===== config.mk =====
export PLATFORM = asap7
export DESIGN_NAME = alu_seq
export DESIGN_NICKNAME = d
export VERILOG_FILES = /design/src/rtl/alu_seq.sv
export SDC_FILE = /design/constraint.sdc
export NUM_CORES = 1
export LEC_CHECK = 0
export BUFFER_PORTS_ARGS = -buffer_cell BUFx2_ASAP7_75t_R
export CAP_MARGIN = 20
export CORE_ASPECT_RATIO = 0.9
export CORE_MARGIN = 0.75
export CORE_UTILIZATION = 53
export CORNER = TC
export DETAILED_ROUTE_END_ITERATION = 8
export PLACE_DENSITY = 0.77
export RECOVER_POWER = 100
export SLEW_MARGIN = 5
export SYNTH_ARGS = -nofsm -noshare
export SYNTH_HDL_FRONTEND = slang
export SYNTH_SLANG_ARGS = --single-unit

===== constraint.sdc =====
# times in ps, capacitances in fF
create_clock -name clk -period 1043 [get_ports clk]
set_input_delay 52.15 -clock clk [delete_from_list [all_inputs] [get_ports clk]]
set_output_delay 52.15 -clock clk [all_outputs]
set_load 1 [all_outputs]

===== src/rtl/alu_seq.sv =====
// Multi-cycle ALU: start/done handshake, registered result and flags, iterative SHL.
// Define ALU_MUL_EN to build the shift-add multiplier for opcode 7.
module alu_seq #(
  parameter int WIDTH = 8
) (
  input  logic             clk,
  input  logic             rst,
  input  logic             start,
  input  logic [WIDTH-1:0] inA,
  input  logic [WIDTH-1:0] inB,
  input  logic [2:0]       ALU_OP,
  output logic [WIDTH-1:0] result,
  output logic             SKZ_cmp,
  output logic             carry,
  output logic             busy,
  output logic             done
);

  localparam int SHW = $clog2(WIDTH);
  localparam int CW  = SHW + 1;
`ifdef ALU_MUL_EN
  localparam int MW  = 2 * WIDTH;
`else
  localparam int MW  = WIDTH;
`endif

  localparam logic [2:0] OP_PASSA = 3'd0;
  localparam logic [2:0] OP_ADD   = 3'd1;
  localparam logic [2:0] OP_SUB   = 3'd2;
  localparam logic [2:0] OP_AND   = 3'd3;
  localparam logic [2:0] OP_XOR   = 3'd4;
  localparam logic [2:0] OP_PASSB = 3'd5;
  localparam logic [2:0] OP_SHL   = 3'd6;
  localparam logic [2:0] OP_MUL   = 3'd7;

  typedef enum logic {IDLE, RUN} state_e;

  state_e           state_q, state_d;
  logic [CW-1:0]    cnt_q, cnt_d;
  logic [MW-1:0]    mc_q, mc_d;
  logic [WIDTH-1:0] result_q, result_d;
  logic             zero_q, zero_d;
  logic             carry_q, carry_d;
  logic             done_q, done_d;
`ifdef ALU_MUL_EN
  logic [2*WIDTH-1:0] acc_q, acc_d, acc_nx;
  logic [WIDTH-1:0]   mb_q, mb_d;
  logic               mul_q, mul_d;
`endif

  logic [WIDTH:0]   sum, dif;
  logic [SHW-1:0]   n;
  logic [WIDTH-1:0] res_c, step_res;
  logic             car_c, step_car;

  assign sum = {1'b0, inA} + {1'b0, inB};
  assign dif = {1'b0, inA} - {1'b0, inB};
  assign n   = inB[SHW-1:0];

  always_comb begin
    res_c = '0;
    car_c = 1'b0;
    unique case (ALU_OP)
      OP_PASSA: res_c = inA;
      OP_ADD:   {car_c, res_c} = sum;
      OP_SUB:   {car_c, res_c} = dif;
      OP_AND:   res_c = inA & inB;
      OP_XOR:   res_c = inA ^ inB;
      OP_PASSB: res_c = inB;
      OP_SHL:   res_c = inA;
      OP_MUL:   res_c = '0;
      default:  res_c = '0;
    endcase
  end

  always_comb begin
    state_d  = state_q;
    cnt_d    = cnt_q;
    mc_d     = mc_q;
    result_d = result_q;
    zero_d   = zero_q;
    carry_d  = carry_q;
    done_d   = 1'b0;
    step_res = '0;
    step_car = 1'b0;
`ifdef ALU_MUL_EN
    acc_d  = acc_q;
    mb_d   = mb_q;
    mul_d  = mul_q;
    acc_nx = acc_q;
`endif
    unique case (state_q)
      IDLE: begin
        if (start) begin
          if (ALU_OP == OP_SHL && n != '0) begin
            state_d = RUN;
            mc_d    = MW'(inA);
            cnt_d   = {1'b0, n};
`ifdef ALU_MUL_EN
            mul_d   = 1'b0;
          end else if (ALU_OP == OP_MUL) begin
            state_d = RUN;
            mc_d    = MW'(inA);
            mb_d    = inB;
            acc_d   = '0;
            cnt_d   = CW'(WIDTH);
            mul_d   = 1'b1;
`endif
          end else begin
            result_d = res_c;
            carry_d  = car_c;
            zero_d   = (res_c == '0);
            done_d   = 1'b1;
          end
        end
      end
      RUN: begin
        cnt_d = cnt_q - 1'b1;
        mc_d  = mc_q << 1;
`ifdef ALU_MUL_EN
        if (mul_q) begin
          acc_nx   = acc_q + (mb_q[0] ? mc_q : '0);
          acc_d    = acc_nx;
          mb_d     = mb_q >> 1;
          step_res = acc_nx[WIDTH-1:0];
          step_car = |acc_nx[2*WIDTH-1:WIDTH];
        end else
`endif
        begin
          // carry is the bit leaving position WIDTH-1 on this step
          step_res = mc_d[WIDTH-1:0];
          step_car = mc_q[WIDTH-1];
        end
        if (cnt_q == CW'(1)) begin
          state_d  = IDLE;
          result_d = step_res;
          carry_d  = step_car;
          zero_d   = (step_res == '0);
          done_d   = 1'b1;
        end
      end
      default: state_d = IDLE;
    endcase
  end

  always_ff @(posedge clk or posedge rst) begin
    if (rst) begin
      state_q  <= IDLE;
      cnt_q    <= '0;
      mc_q     <= '0;
      result_q <= '0;
      zero_q   <= 1'b1;
      carry_q  <= 1'b0;
      done_q   <= 1'b0;
`ifdef ALU_MUL_EN
      acc_q    <= '0;
      mb_q     <= '0;
      mul_q    <= 1'b0;
`endif
    end else begin
      state_q  <= state_d;
      cnt_q    <= cnt_d;
      mc_q     <= mc_d;
      result_q <= result_d;
      zero_q   <= zero_d;
      carry_q  <= carry_d;
      done_q   <= done_d;
`ifdef ALU_MUL_EN
      acc_q    <= acc_d;
      mb_q     <= mb_d;
      mul_q    <= mul_d;
`endif
    end
  end

  assign result  = result_q;
  assign SKZ_cmp = zero_q;
  assign carry   = carry_q;
  assign busy    = (state_q == RUN);
  assign done    = done_q;

endmodule


# --- Word-level counts from Yosys, hierarchy flattened ---
# Index checks and enable logic that the tools add are counted.
word_totals:
  ff_bits: 24
  elab_cells: 61
  output_inout_bits: 12
classes:
  add_sub_neg: 3
  n_reduce_logical: 8
  n_bitwise: 3
  eq_ne: 12
  muxes: 28
op_table:
  columns: ["op", "n"]
  rows:
  - ["case mux 8 bit (7 select lines)", 1]
  - ["2-to-1 mux 8 bit", 5]
  - ["case mux 8 bit (2 select lines)", 2]
  - ["logical NOT 8 bit", 2]
  - ["== test 3 bit (second input constant)", 4]
  - ["2-to-1 mux 1 bit", 12]
  - ["case mux 1 bit (2 select lines)", 5]
  - ["adder 8 x 8 -> 9 bit", 1]
  - ["subtractor 8 x 8 -> 9 bit", 1]
  - ["bitwise AND 8 bit", 1]
  - ["2-to-1 mux 4 bit", 2]
  - ["case mux 4 bit (2 select lines)", 1]
  - ["XOR 8 bit", 1]
  - ["== test 3 x 2 -> 1 bit (second input constant)", 2]
  - ["!= test 2 bit (second input constant)", 3]
  - ["== test 4 x 1 -> 1 bit (second input constant)", 1]
  - ["subtractor 4 x 1 -> 4 bit (second input constant)", 1]
  - ["== test 3 x 1 -> 1 bit (second input constant)", 1]
  - ["logical NOT 3 bit", 1]
  - ["AND reduction 3 bit", 1]
  - ["nonzero test 3 bit", 1]
  - ["!= test 2 x 1 -> 1 bit (second input constant)", 1]
  - ["AND reduction 2 bit", 1]
  - ["OR reduction 2 bit", 1]
  - ["2 further kinds", 2]

# --- Depth between registers and ports, before layout ---
# Gate-level depths: netlist of run 1.
logic_depth:
  ltp_word: 7
  mapped_depth: 15
  depth_no_buf: 15

# --- Worst setup path before layout of run 1 ---
# Ideal clock, no wire load.
synth_timing:
  path_kind: "in2reg"
  startpoint: "in inB[0]"
  endpoint: "reg result_q[7] (netlist: result[7])"
  required_ps: 1015.3
  path_stages: 15
  setup_slack_ps: 559.2
  setup_ps: 27.7
  arrival_ps: 456.1
  path_buffers: 1
  path_cell_list: "BUFx2 AND2x2 FAx1 MAJx2 AO21x1 MAJx2 MAJx2 FAx1 INVx1 OR4x1 AO21x1 OA21x2 OA21x2 OA211x2 OAI22x1"
synth_via:
  elab_chain_len: 5
  word_cells_on_any_way: 10
  cone_classes: "add/sub: 2; eq/ne: 1; mux: 4; reduce/logical: 3"
synth_rtl:
  columns: ["item", "line_no", "rtl"]
  rows:
  - ["start, declared", "10", "input logic [WIDTH-1:0] inB,"]
  - ["adder 8 x 8 -> 9 bit or subtractor 8 x 8 -> 9 bit (tied branches)", "56, 57", null]
  - ["case mux 8 bit (7 select lines)", "63", "unique case (ALU_OP)"]
  - ["2-to-1 mux 8 bit", "95", "if (ALU_OP == OP_SHL && n != '0) begin"]
  - ["2-to-1 mux 8 bit", "94", "if (start) begin"]
  - ["case mux 8 bit (2 select lines)", "92", "unique case (state_q)"]
  - ["end signal, assigned", "164", "result_q <= result_d;"]
  - ["end, declared", "41", "logic [WIDTH-1:0] result_q, result_d;"]
# Parallel ways exist; a longest one is shown, timed or not. The select of a mux whose other input is x is not followed.
# A chain may end at the register's enable or synchronous reset.

# --- Worst setup path after layout of run 1 ---
layout_timing:
  startpoint: "in inA[0]"
  endpoint: "reg result_q[7] (netlist: result[7])"
layout_via:
  elab_chain_len: 5
  word_cells_on_any_way: 6
  cone_classes: "add/sub: 2; mux: 4"
layout_rtl:
  columns: ["item", "line_no", "rtl"]
  rows:
  - ["start, declared", "9", "input logic [WIDTH-1:0] inA,"]
  - ["adder 8 x 8 -> 9 bit or subtractor 8 x 8 -> 9 bit (tied branches)", "56, 57", null]
  - ["case mux 8 bit (7 select lines) (*)", "63", null]
  - ["2-to-1 mux 8 bit (*)", "95", null]
  - ["2-to-1 mux 8 bit (*)", "94", null]
  - ["case mux 8 bit (2 select lines) (*)", "92", null]
# Mark *: on every way between the ends. The rest lies on a longest branch, timed or not. The select of a mux whose other input is x is not followed.

==> results of run 1 <==
## path summary, 6_finish.rpt
path | slack [ps] | cells after the start | end
worst min register to register | 57 | 1 | result[7]
worst max register to register | 667 | 5 | SKZ_cmp
max in group asynchronous | 913 | 2 | SKZ_cmp
min in group asynchronous | 48 | 2 | result[1]
worst max-delay path | 570 | 16 | result[7]
worst min-delay path | 37 | 2 | mc_q[0]
## through the flow
step                      hold WS (ps)  instances  area (um2)
after global routing              36.2        427        43.1
after floorplan                   55.0        355        41.0
after global placement            59.5        423        42.7
after CTS                         36.2        427        43.1
after detailed placement          61.9        423        42.7
final                             37.3        427        43.1
## cells in the final DEF, fill, tap and decap left out, types with 8 or more instances in the layout
cell,synthesis,final
NAND2x1,17,17
XNOR2x2,9,9
OR3x1,10,10
MAJx2,8,8
BUFx2,14,36
DFFASRHQNx1,24,24
OA211x2,25,25
AOI21x1,10,10
AO21x1,36,36
INVx1,38,38
AND2x2,17,17
OA21x2,20,20
NOR2x1,19,19
TIEHIx1,1,24
## final cells by class
type                            instances  share of cell area [%]
Timing Repair Buffer                   33                    5.58
Inverter                               41                    4.26
Sequential cell                        24                    21.1
Tap cell                               60                    4.06
Tie cell                               24                    2.43
Multi-Input combinational cell        241                    61.7
Clock buffer                            4                   0.912
## metal layers
metal  up-vias  track usage [%]  share of wire [%]
M5           0             1.84                2.1
M2        1743             24.6                 38
M1        1217                -                  -
M4          25             1.43                 10
M6           0                0                  0
M7           -                0                  0
M3         219             19.1                 50
## sequential cells by signal, summed over array words and instances, names as in the netlist
register	cells
done	1
result	8
busy	1
mc_q	8
cnt_q	4
carry	1
SKZ_cmp	1
## worst max-delay path: cells and delay by family
kind            cells  cell delay, ps
buf+inv             3              67
simple gates        2              68
compound gates      6             141
fa+ha+maj           5             172
## cell families (layout without fill, tap and decap cells)
family	Yosys count	count (layout)	synth area share, %
AO/OA/AOI/OAI	122	122	35.2
adder cells (fa/ha/maj)	11	11	4.16
XOR/XNOR	14	14	5.62
other	1	24	0.109
flip-flops	24	24	22.8
buffers and inverters	66	78	10.5
AND/OR/NAND/NOR	94	94	21.6
## cell usage after synthesis (2+ instances only)
cell type | n | area share [%]
INVx1 | 38 | 4.2
AO21x1 | 36 | 7.9
OA211x2 | 25 | 7.3
DFFASRHQNx1 | 24 | 23
OA21x2 | 20 | 5.1
NOR2x1 | 19 | 4.2
AND2x2 | 17 | 3.7
NAND2x1 | 17 | 3.7
BUFx2 | 14 | 2.6
AOI21x1 | 10 | 2.9
OR3x1 | 10 | 2.2
XNOR2x2 | 9 | 3.6
MAJx2 | 8 | 2.6
AND3x1 | 7 | 1.5
AND4x1 | 7 | 1.8
AO221x1 | 7 | 2.6
OR2x2 | 7 | 1.5
BUFx3 | 5 | 1.1
OAI21x1 | 5 | 1.5
OR4x1 | 5 | 1.3
XOR2x2 | 5 | 2.0
AO32x1 | 3 | 0.88
AOI211x1 | 3 | 1.3
AOI221x1 | 3 | 1.5
BUFx4f | 3 | 0.88
FAx1 | 3 | 1.5
INVx2 | 3 | 0.44
OAI22x1 | 3 | 1.1
AND5x1 | 2 | 0.58
AO31x2 | 2 | 1.2
BUFx6f | 2 | 0.73
NOR3x1 | 2 | 0.80
## power by group through the flow
stage / Sequential, W / Clock (W) / Combinational, W
after detailed placement: 0.0000602 / 0 / 0.0000913
after floorplan: 0.0000541 / 0 / 0.0000844
final: 0.0000591 / 0.0000144 / 0.0000914
after global placement: 0.0000598 / 0 / 0.0000903
after CTS: 0.0000591 / 0.0000146 / 0.0000915
after global routing: 0.0000602 / 0.0000151 / 0.0000959
==> impl_metrics.env, run 1 <==
export IMPL_status="finished, final reports clean"
export IMPL_hp_class="primary input to register"
export IMPL_clock_path_buffers=2
export IMPL_power_frac_seq_pct=35.9
export IMPL_slew_headroom_pct=33.8
export IMPL_hpwlAfterDp_um=616
export IMPL_initial_core_util_pct=54.0
export IMPL_syn_cell_area_um2=39.9
export IMPL_areaGrowthSynthToFinish_pct=7.99
export IMPL_cts_buffers=3
export IMPL_finClkSkew_ps=4.10
export IMPL_route_m3_wl_um=405
export IMPL_layout_drive_gt1_share_pct=37.1
export IMPL_path_cells="BUFx2 -> INVx1 -> AND2x2 -> FAx1 -> MAJx2 -> AO21x1 -> MAJx2 -> MAJx2 -> FAx1 -> INVx1 -> OR4x1 -> AO21x1 -> OA21x2 -> OA21x2 -> OA211x2 -> OAI22x1"
export IMPL_nNetsFinal=393
export IMPL_grt_pass1_wl_mm=1.34
export IMPL_dieArea_um2=104
export IMPL_cp_start_kind="primary input"
export IMPL_min_period_ps=473
export IMPL_portBuffers=33
export IMPL_cts_repair_resized=0
export IMPL_postSynthCellCount=332
export IMPL_dr_pass1_iters=4
export IMPL_hold_violations=0
export IMPL_seq_area_frac_synth_pct=22.8
export IMPL_die_w_um=10.7
export IMPL_ir_worst_vdd_uv=1190
export IMPL_drv_cap=0
export IMPL_reg2reg_from="busy"
export IMPL_synth_distinct_cells=40
export IMPL_dp_slack_ps=519
export IMPL_p_total_w=0.000165
export IMPL_cts_root_buffer="BUFx2"
export IMPL_synthFlopType="DFFASRHQNx1"
export IMPL_tightest_slew_ps=212
export IMPL_die_y_um=9.74
export IMPL_setup_viol=0
export IMPL_p_sw_share_pct=40.3
export IMPL_multiInputGateArea_um2=26.6
export IMPL_timing_final_ws_setup_ps=570
export IMPL_vias=3204
export IMPL_drv_slew=0
export IMPL_crit_fanout=7
export IMPL_critPathRequiredTime_ps=1073
export IMPL_comb_power_share_pct=55.4
export IMPL_path_class="primary input to register"
export IMPL_synth_seq_cells=24
export IMPL_diodes=0
export IMPL_grt_util_all_layers_pct=9.70
export IMPL_syn_area_per_cell_um2=0.120
export IMPL_num_io_pins=34
export IMPL_post_route_util_pct=58.4
export IMPL_clock_latency_ps=50
export IMPL_power_per_cell_area_nw_per_um2=3820
export IMPL_drt_wirelength_per_cell_um=1.91
export IMPL_grt_pass1_vias=2895
export IMPL_startpoint="inA[0]"
export IMPL_min_delay_start="inA[0]"
export IMPL_dr_wl_m4_um=84
export IMPL_crit_top_cell="MAJx2"
export IMPL_internal_power_w=0.0000985
export IMPL_place_congestion=0.584
export IMPL_overflow=0
export IMPL_h_tree_depth=1
export IMPL_hold_buffers=0
export IMPL_period_share_pct=45.3
export IMPL_ys_warnings_count=1
export IMPL_p_leak_nw=28.7
export IMPL_setup_tns_ps=0
export IMPL_core_rowCount=30
export IMPL_routed_wl_um=817
export IMPL_power_frac_clock_pct=8.7
export IMPL_cts_sinks=24
export IMPL_fillers=426
export IMPL_tritoncts="built"
export IMPL_postCtsSetupRepairBufs=0
export IMPL_clock_fmax_mhz=2120
export IMPL_critical_path_max_stage_delay_ps=49
export IMPL_postRouteAntennaNets=0
export IMPL_crit_path_end_kind="register"
export IMPL_rsz0062_at_grt="false"
export IMPL_regArea_um2=9.10
export IMPL_crit_path_top_delay_cell="FAx1"
export IMPL_first_iter_violations=137
export IMPL_synthArstFlopShare_pct=100
export IMPL_p_switching_w=0.0000664
export IMPL_via_per_inst=7.50
export IMPL_grt_max_degree=26
export IMPL_crit_arrival_ps=503
export IMPL_wl_m2_um=310
export IMPL_drc=0
export IMPL_core_area_um2=73.9
export IMPL_cts_clk_slew_worst_paths_ps=40
No activity file was read; power rests on OpenSTA's default activity.
==> run 2, diff against run 1 <==
==> constraint.sdc (replaced) <==
# times in ps, capacitances in fF
create_clock -name clk -period 470 [get_ports clk]
set_input_delay 23.5 -clock clk [delete_from_list [all_inputs] [get_ports clk]]
set_output_delay 23.5 -clock clk [all_outputs]
set_load 1 [all_outputs]
==> impl_metrics.env, run 2 (synthesis gave the netlist of run 1 again) <==
export IMPL_grt_pass1_vias=2943
export IMPL_tritoncts="built"
export IMPL_drt_wirelength_per_cell_um=1.93
export IMPL_clock_latency_ps=52
export IMPL_ir_worst_vdd_uv=2440
export IMPL_portBuffers=33
export IMPL_crit_path_top_delay_cell="FAx1"
export IMPL_slew_headroom_pct=35.1
export IMPL_initial_core_util_pct=54.0
export IMPL_p_switching_w=0.000151
export IMPL_setup_viol=0
export IMPL_regToRegEndpoint="SKZ_cmp"
export IMPL_num_io_pins=34
export IMPL_die_y_um=9.74
export IMPL_period_share_pct=86.2
export IMPL_crit_top_cell="MAJx2"
export IMPL_vias=3265
export IMPL_drc=0
export IMPL_postRouteAntennaNets=0
export IMPL_dr_pass1_iters=4
export IMPL_internal_power_w=0.000214
export IMPL_clock_fmax_mhz=2470
export IMPL_startpoint="inA[1]"
export IMPL_dr_wl_m4_um=81
export IMPL_regArea_um2=9.10
export IMPL_die_w_um=10.7
export IMPL_status="finished, final reports clean"
export IMPL_hp_class="primary input to async pin"
export IMPL_wl_m2_um=323
export IMPL_hold_violations=0
export IMPL_hold_buffers=0
export IMPL_power_frac_clock_pct=7.5
export IMPL_layout_drive_gt1_share_pct=38.3
export IMPL_comb_power_share_pct=57.9
export IMPL_drv_slew=0
export IMPL_overflow=0
export IMPL_cts_buffers=3
export IMPL_postCtsSetupRepairBufs=0
export IMPL_power_per_cell_area_nw_per_um2=8360
export IMPL_ff2ff_setup_slack_ps=133
export IMPL_routed_wl_um=840
export IMPL_path_class="primary input to register"
export IMPL_nNetsFinal=402
export IMPL_crit_family="adder cells"
export IMPL_diodes=0
export IMPL_crit_arrival_ps=444
export IMPL_grt_pass1_wl_mm=1.39
export IMPL_dieArea_um2=104
export IMPL_core_rowCount=30
export IMPL_worst_r2r_cell_count=5
export IMPL_p_total_w=0.000366
export IMPL_p_sw_share_pct=41.4
export IMPL_critPathRequiredTime_ps=509
export IMPL_place_congestion=0.583
export IMPL_drv_cap=0
export IMPL_timing_final_ws_setup_ps=64.9
export IMPL_grt_max_degree=26
export IMPL_cts_sinks=24
export IMPL_grt_util_all_layers_pct=10.2
export IMPL_clock_path_buffers=2
export IMPL_rsz0062_at_grt="false"
export IMPL_via_per_inst=7.49
export IMPL_fin_worst_hold_slack_ps=14.3
export IMPL_fillers=427
export IMPL_setup_tns_ps=0
export IMPL_finClkSkew_ps=5.58
export IMPL_cts_clk_slew_worst_paths_ps=46
export IMPL_power_frac_seq_pct=34.6
export IMPL_multiInputGateArea_um2=26.6
export IMPL_p_leak_nw=29.3
export IMPL_reg2reg_from="busy"
export IMPL_h_tree_depth=1
export IMPL_route_m3_wl_um=423
export IMPL_min_period_ps=405
export IMPL_crit_path_end_kind="register"
export IMPL_cp_start_kind="primary input"
export IMPL_path_cells="BUFx2 -> INVx1 -> FAx1 -> MAJx2 -> AO21x1 -> MAJx2 -> MAJx2 -> FAx1 -> NAND2x1 -> AO32x1 -> AOI21x1 -> OA211x2 -> AND5x1 -> AO31x2"
export IMPL_critPathBufInv=2
export IMPL_cts_root_buffer="BUFx2"
export IMPL_layout_common_cells="INVx1, BUFx2, AO21x1"
export IMPL_tightest_slew_ps=208
export IMPL_areaGrowthSynthToFinish_pct=9.56
export IMPL_hpwlAfterDp_um=633
export IMPL_dp_slack_ps=21.4
export IMPL_cts_repair_resized=0
export IMPL_post_route_util_pct=59.2
export IMPL_crit_fanout=6
export IMPL_core_area_um2=73.9
export IMPL_first_iter_violations=182
export IMPL_critical_path_max_stage_delay_ps=44
==> run 2: cell types whose count changed in the layout (fill, tap and decap cells not counted) <==
| cell | previous run | this run |
|---|---|---|
| INVx3 | 0 | 1 |
| BUFx2 | 36 | 39 |
| BUFx3 | 0 | 6 |
| BUFx8 | 1 | 0 |
| INVx2 | 3 | 2 |
| INVx1 | 38 | 39 |
==> run 2: area by class of cell <==
class	instances	share of cell area, %
Tap cell	60	4.00
Clock inverter	1	0.167
Multi-Input combinational cell	241	60.8
Timing Repair Buffer	42	7.20
Clock buffer	3	0.500
Inverter	41	4.16
Sequential cell	24	20.8
Tie cell	24	2.40
==> run 2: how the worst max path moves through the flow <==
stage	to	slack, ps	cells after the start
after floorplan	result[7]	15	15
after global placement	result[7]	32	16
after detailed placement	SKZ_cmp	21	14
after CTS	SKZ_cmp	79	14
after global routing	SKZ_cmp	54	14
final	SKZ_cmp	65	14
==> run 2: worst register-to-register path, stage delays in order (launching register included) <==
cell and delay, ps:
DFFASRHQNx1 108, NOR2x1 28, AND4x1 46, OR2x2 66, AND5x1 57, AO31x2 23
==> run 2: per-stage QoR <==
step | cells | instance area (um2)
2_1_floorplan | 355 | 41.0
3_5_place_dp | 432 | 43.5
5_1_grt | 436 | 43.8
6_report | 436 | 43.8
4_1_cts | 436 | 43.8
3_3_place_gp | 432 | 43.5
==> run 2: per-layer routing <==
layer	GRT usage, %	share of wire (%)	vias up
M2	25.6	38	1780
M6	0	0	0
M1	-	-	1234
M7	0	0	-
M3	20.3	50	228
M4	1.79	9.6	23
M5	1.52	1.3	0
==> run 2: power by group through the flow <==
stage / sequential [W] / combinational [W] / clock, W
floorplan: 0.000120 / 0.000187 / 0
finish: 0.000127 / 0.000212 / 0.0000274
global placement: 0.000128 / 0.000210 / 0
global route: 0.000128 / 0.000223 / 0.0000291
detailed placement: 0.000129 / 0.000212 / 0
CTS: 0.000126 / 0.000213 / 0.0000273
==> run 3, diff against run 2 <==
--- a/config.mk
+++ b/config.mk
@@ -12,9 +12,9 @@
 export CORE_UTILIZATION = 53
 export CORNER = TC
 export DETAILED_ROUTE_END_ITERATION = 8
-export PLACE_DENSITY = 0.77
+export PLACE_DENSITY = 0.8
 export RECOVER_POWER = 100
-export SLEW_MARGIN = 5
+export SLEW_MARGIN = 20
 export SYNTH_ARGS = -nofsm -noshare
 export SYNTH_HDL_FRONTEND = slang
 export SYNTH_SLANG_ARGS = --single-unit
==> constraint.sdc (replaced) <==
# times in ps, capacitances in fF
create_clock -name clk -period 346 [get_ports clk]
set_input_delay 17.3 -clock clk [delete_from_list [all_inputs] [get_ports clk]]
set_output_delay 17.3 -clock clk [all_outputs]
set_load 1 [all_outputs]
==> impl_metrics.env, run 3 (synthesis gave the netlist of run 1 again) <==
export IMPL_status="complete, but fails checks"
export IMPL_violations="setup timing"
export IMPL_drv_cap=0
export IMPL_fin_worst_hold_slack_ps=13.6
export IMPL_slew_headroom_pct=66.7
export IMPL_min_period_ps=354
export IMPL_first_iter_violations=120
export IMPL_vias=3276
export IMPL_routed_wl_um=821
export IMPL_clock_latency_ps=50
export IMPL_num_io_pins=34
export IMPL_p_leak_nw=33.1
export IMPL_hold_violations=0
export IMPL_nNetsFinal=431
export IMPL_grt_max_degree=25
export IMPL_h_tree_depth=1
export IMPL_cts_clk_slew_worst_paths_ps=42
export IMPL_via_per_inst=7.05
export IMPL_grt_pass1_vias=3041
export IMPL_diodes=0
export IMPL_grt_util_all_layers_pct=9.87
export IMPL_grt_pass1_wl_mm=1.37
export IMPL_initial_core_util_pct=54.0
export IMPL_finClkSkew_ps=4.39
export IMPL_fillers=408
export IMPL_layout_drive_gt1_share_pct=43.5
export IMPL_layout_common_cells="BUFx2, INVx1, AO21x1"
export IMPL_tritoncts="built"
export IMPL_overflow=0
export IMPL_cts_root_buffer="BUFx2"
export IMPL_postRouteAntennaNets=0
export IMPL_die_w_um=10.7
export IMPL_period_share_pct=102
export IMPL_critPathRequiredTime_ps=377
export IMPL_place_congestion=0.606
export IMPL_cts_sinks=24
export IMPL_drt_wirelength_per_cell_um=1.77
export IMPL_dp_slack_ps=-86.4
export IMPL_cts_buffers=3
export IMPL_drv_slew=0
export IMPL_route_m3_wl_um=421
export IMPL_crit_arrival_ps=385
export IMPL_tightest_slew_ps=107
export IMPL_setup_tns_ps=-10.1
export IMPL_crit_fanout=4
export IMPL_hp_class="primary input to register"
export IMPL_path_class="primary input to register"
export IMPL_dr_wl_m4_um=85
export IMPL_areaGrowthSynthToFinish_pct=17.3
export IMPL_wl_m2_um=302
export IMPL_ir_worst_vdd_uv=3330
export IMPL_core_area_um2=73.9
export IMPL_dr_pass1_iters=2
export IMPL_p_total_w=0.000509
export IMPL_rsz0062_at_grt="true"
export IMPL_die_y_um=9.74
export IMPL_place_area_um2=45.6
export IMPL_setup_viol=2
export IMPL_crit_path_end_kind="register"
export IMPL_timing_final_ws_setup_ps=-7.64
export IMPL_clock_path_buffers=2
export IMPL_portBuffers=33
export IMPL_dieArea_um2=104
export IMPL_drc=0
export IMPL_hpwlAfterDp_um=640
export IMPL_clock_fmax_mhz=2830
export IMPL_cp_start_kind="primary input"
export IMPL_stdcell_area_um2=46.8
export IMPL_power_per_cell_area_nw_per_um2=10900
export IMPL_core_rowCount=30
export IMPL_final_common_cell="BUFx2"
## run 3: cell types whose count changed in the layout (fill, tap and decap cells not counted), sizes merged
cell	previous run	this run
BUF	45	74
## run 3: cell type report
class                      count  area, um2  share of cell area (%)
multi-input combinational    241       26.8                    57.3
sequential                    24       9.10                    19.4
timing repair buffer          71       5.92                    12.6
inverter                      41       1.90                    4.05
tap                           60       1.75                    3.73
tie                           24       1.05                    2.24
clock buffer                   3      0.219                   0.467
clock inverter                 1     0.0729                   0.156
## run 3: metal layers
metal / GRT usage [%] / part of all wire [%] / up-vias
M7: 0 / 0 / -
M5: 1.08 / 1.5 / 0
M4: 2.06 / 10 / 19
M1: - / - / 1292
M3: 20.4 / 51 / 207
M6: 0 / 0 / 0
M2: 24.0 / 37 / 1758
## run 3: where the power goes
part	internal [W]	switching [W]
Clock	0.0000103	0.0000256
Sequential	0.000135	0.0000303
Combinational	0.000158	0.000150
Total	0.000303	0.000206
## run 3: repair_timing
item                       CTS  global route
hold buffers                 1             0
pin swaps                   11             7
setup buffers                4             2
setup endpoints to repair    3             3
hold endpoints to repair    24             0
resized for setup            8             0
## run 3: worst paths after layout
path | to | from | slack, ps | cells past startpoint
setup / recovery | result[7] | inA[0] | -8 | 16
hold / removal | mc_q[0] | inA[0] | 14 | 3
setup reg to reg | result[4] | cnt_q[0] | 51 | 6
hold reg to reg | result[7] | result[7] | 57 | 1
max in group asynchronous | SKZ_cmp | rst | 276 | 4
min in group asynchronous | result[1] | rst | 14 | 4
## run 3: stage by stage
step	instances	util [%]
after floorplan	355	-
after global placement	454	61.7
after detailed placement	454	61.7
after CTS	463	63.2
after global routing	465	63.4
final	465	63.4
## run 3: critical path, cell delays in order
cell and delay (ps):
BUFx12f 13, INVx5 6, AND2x4 18, FAx1 26, MAJx2 33, AO21x1 23
MAJx2 25, MAJx2 25, FAx1 22, BUFx3 29, OR3x1 27, AO21x1 21
AO221x1 29, OA21x2 19, OA211x2 36, OAI22x1 15
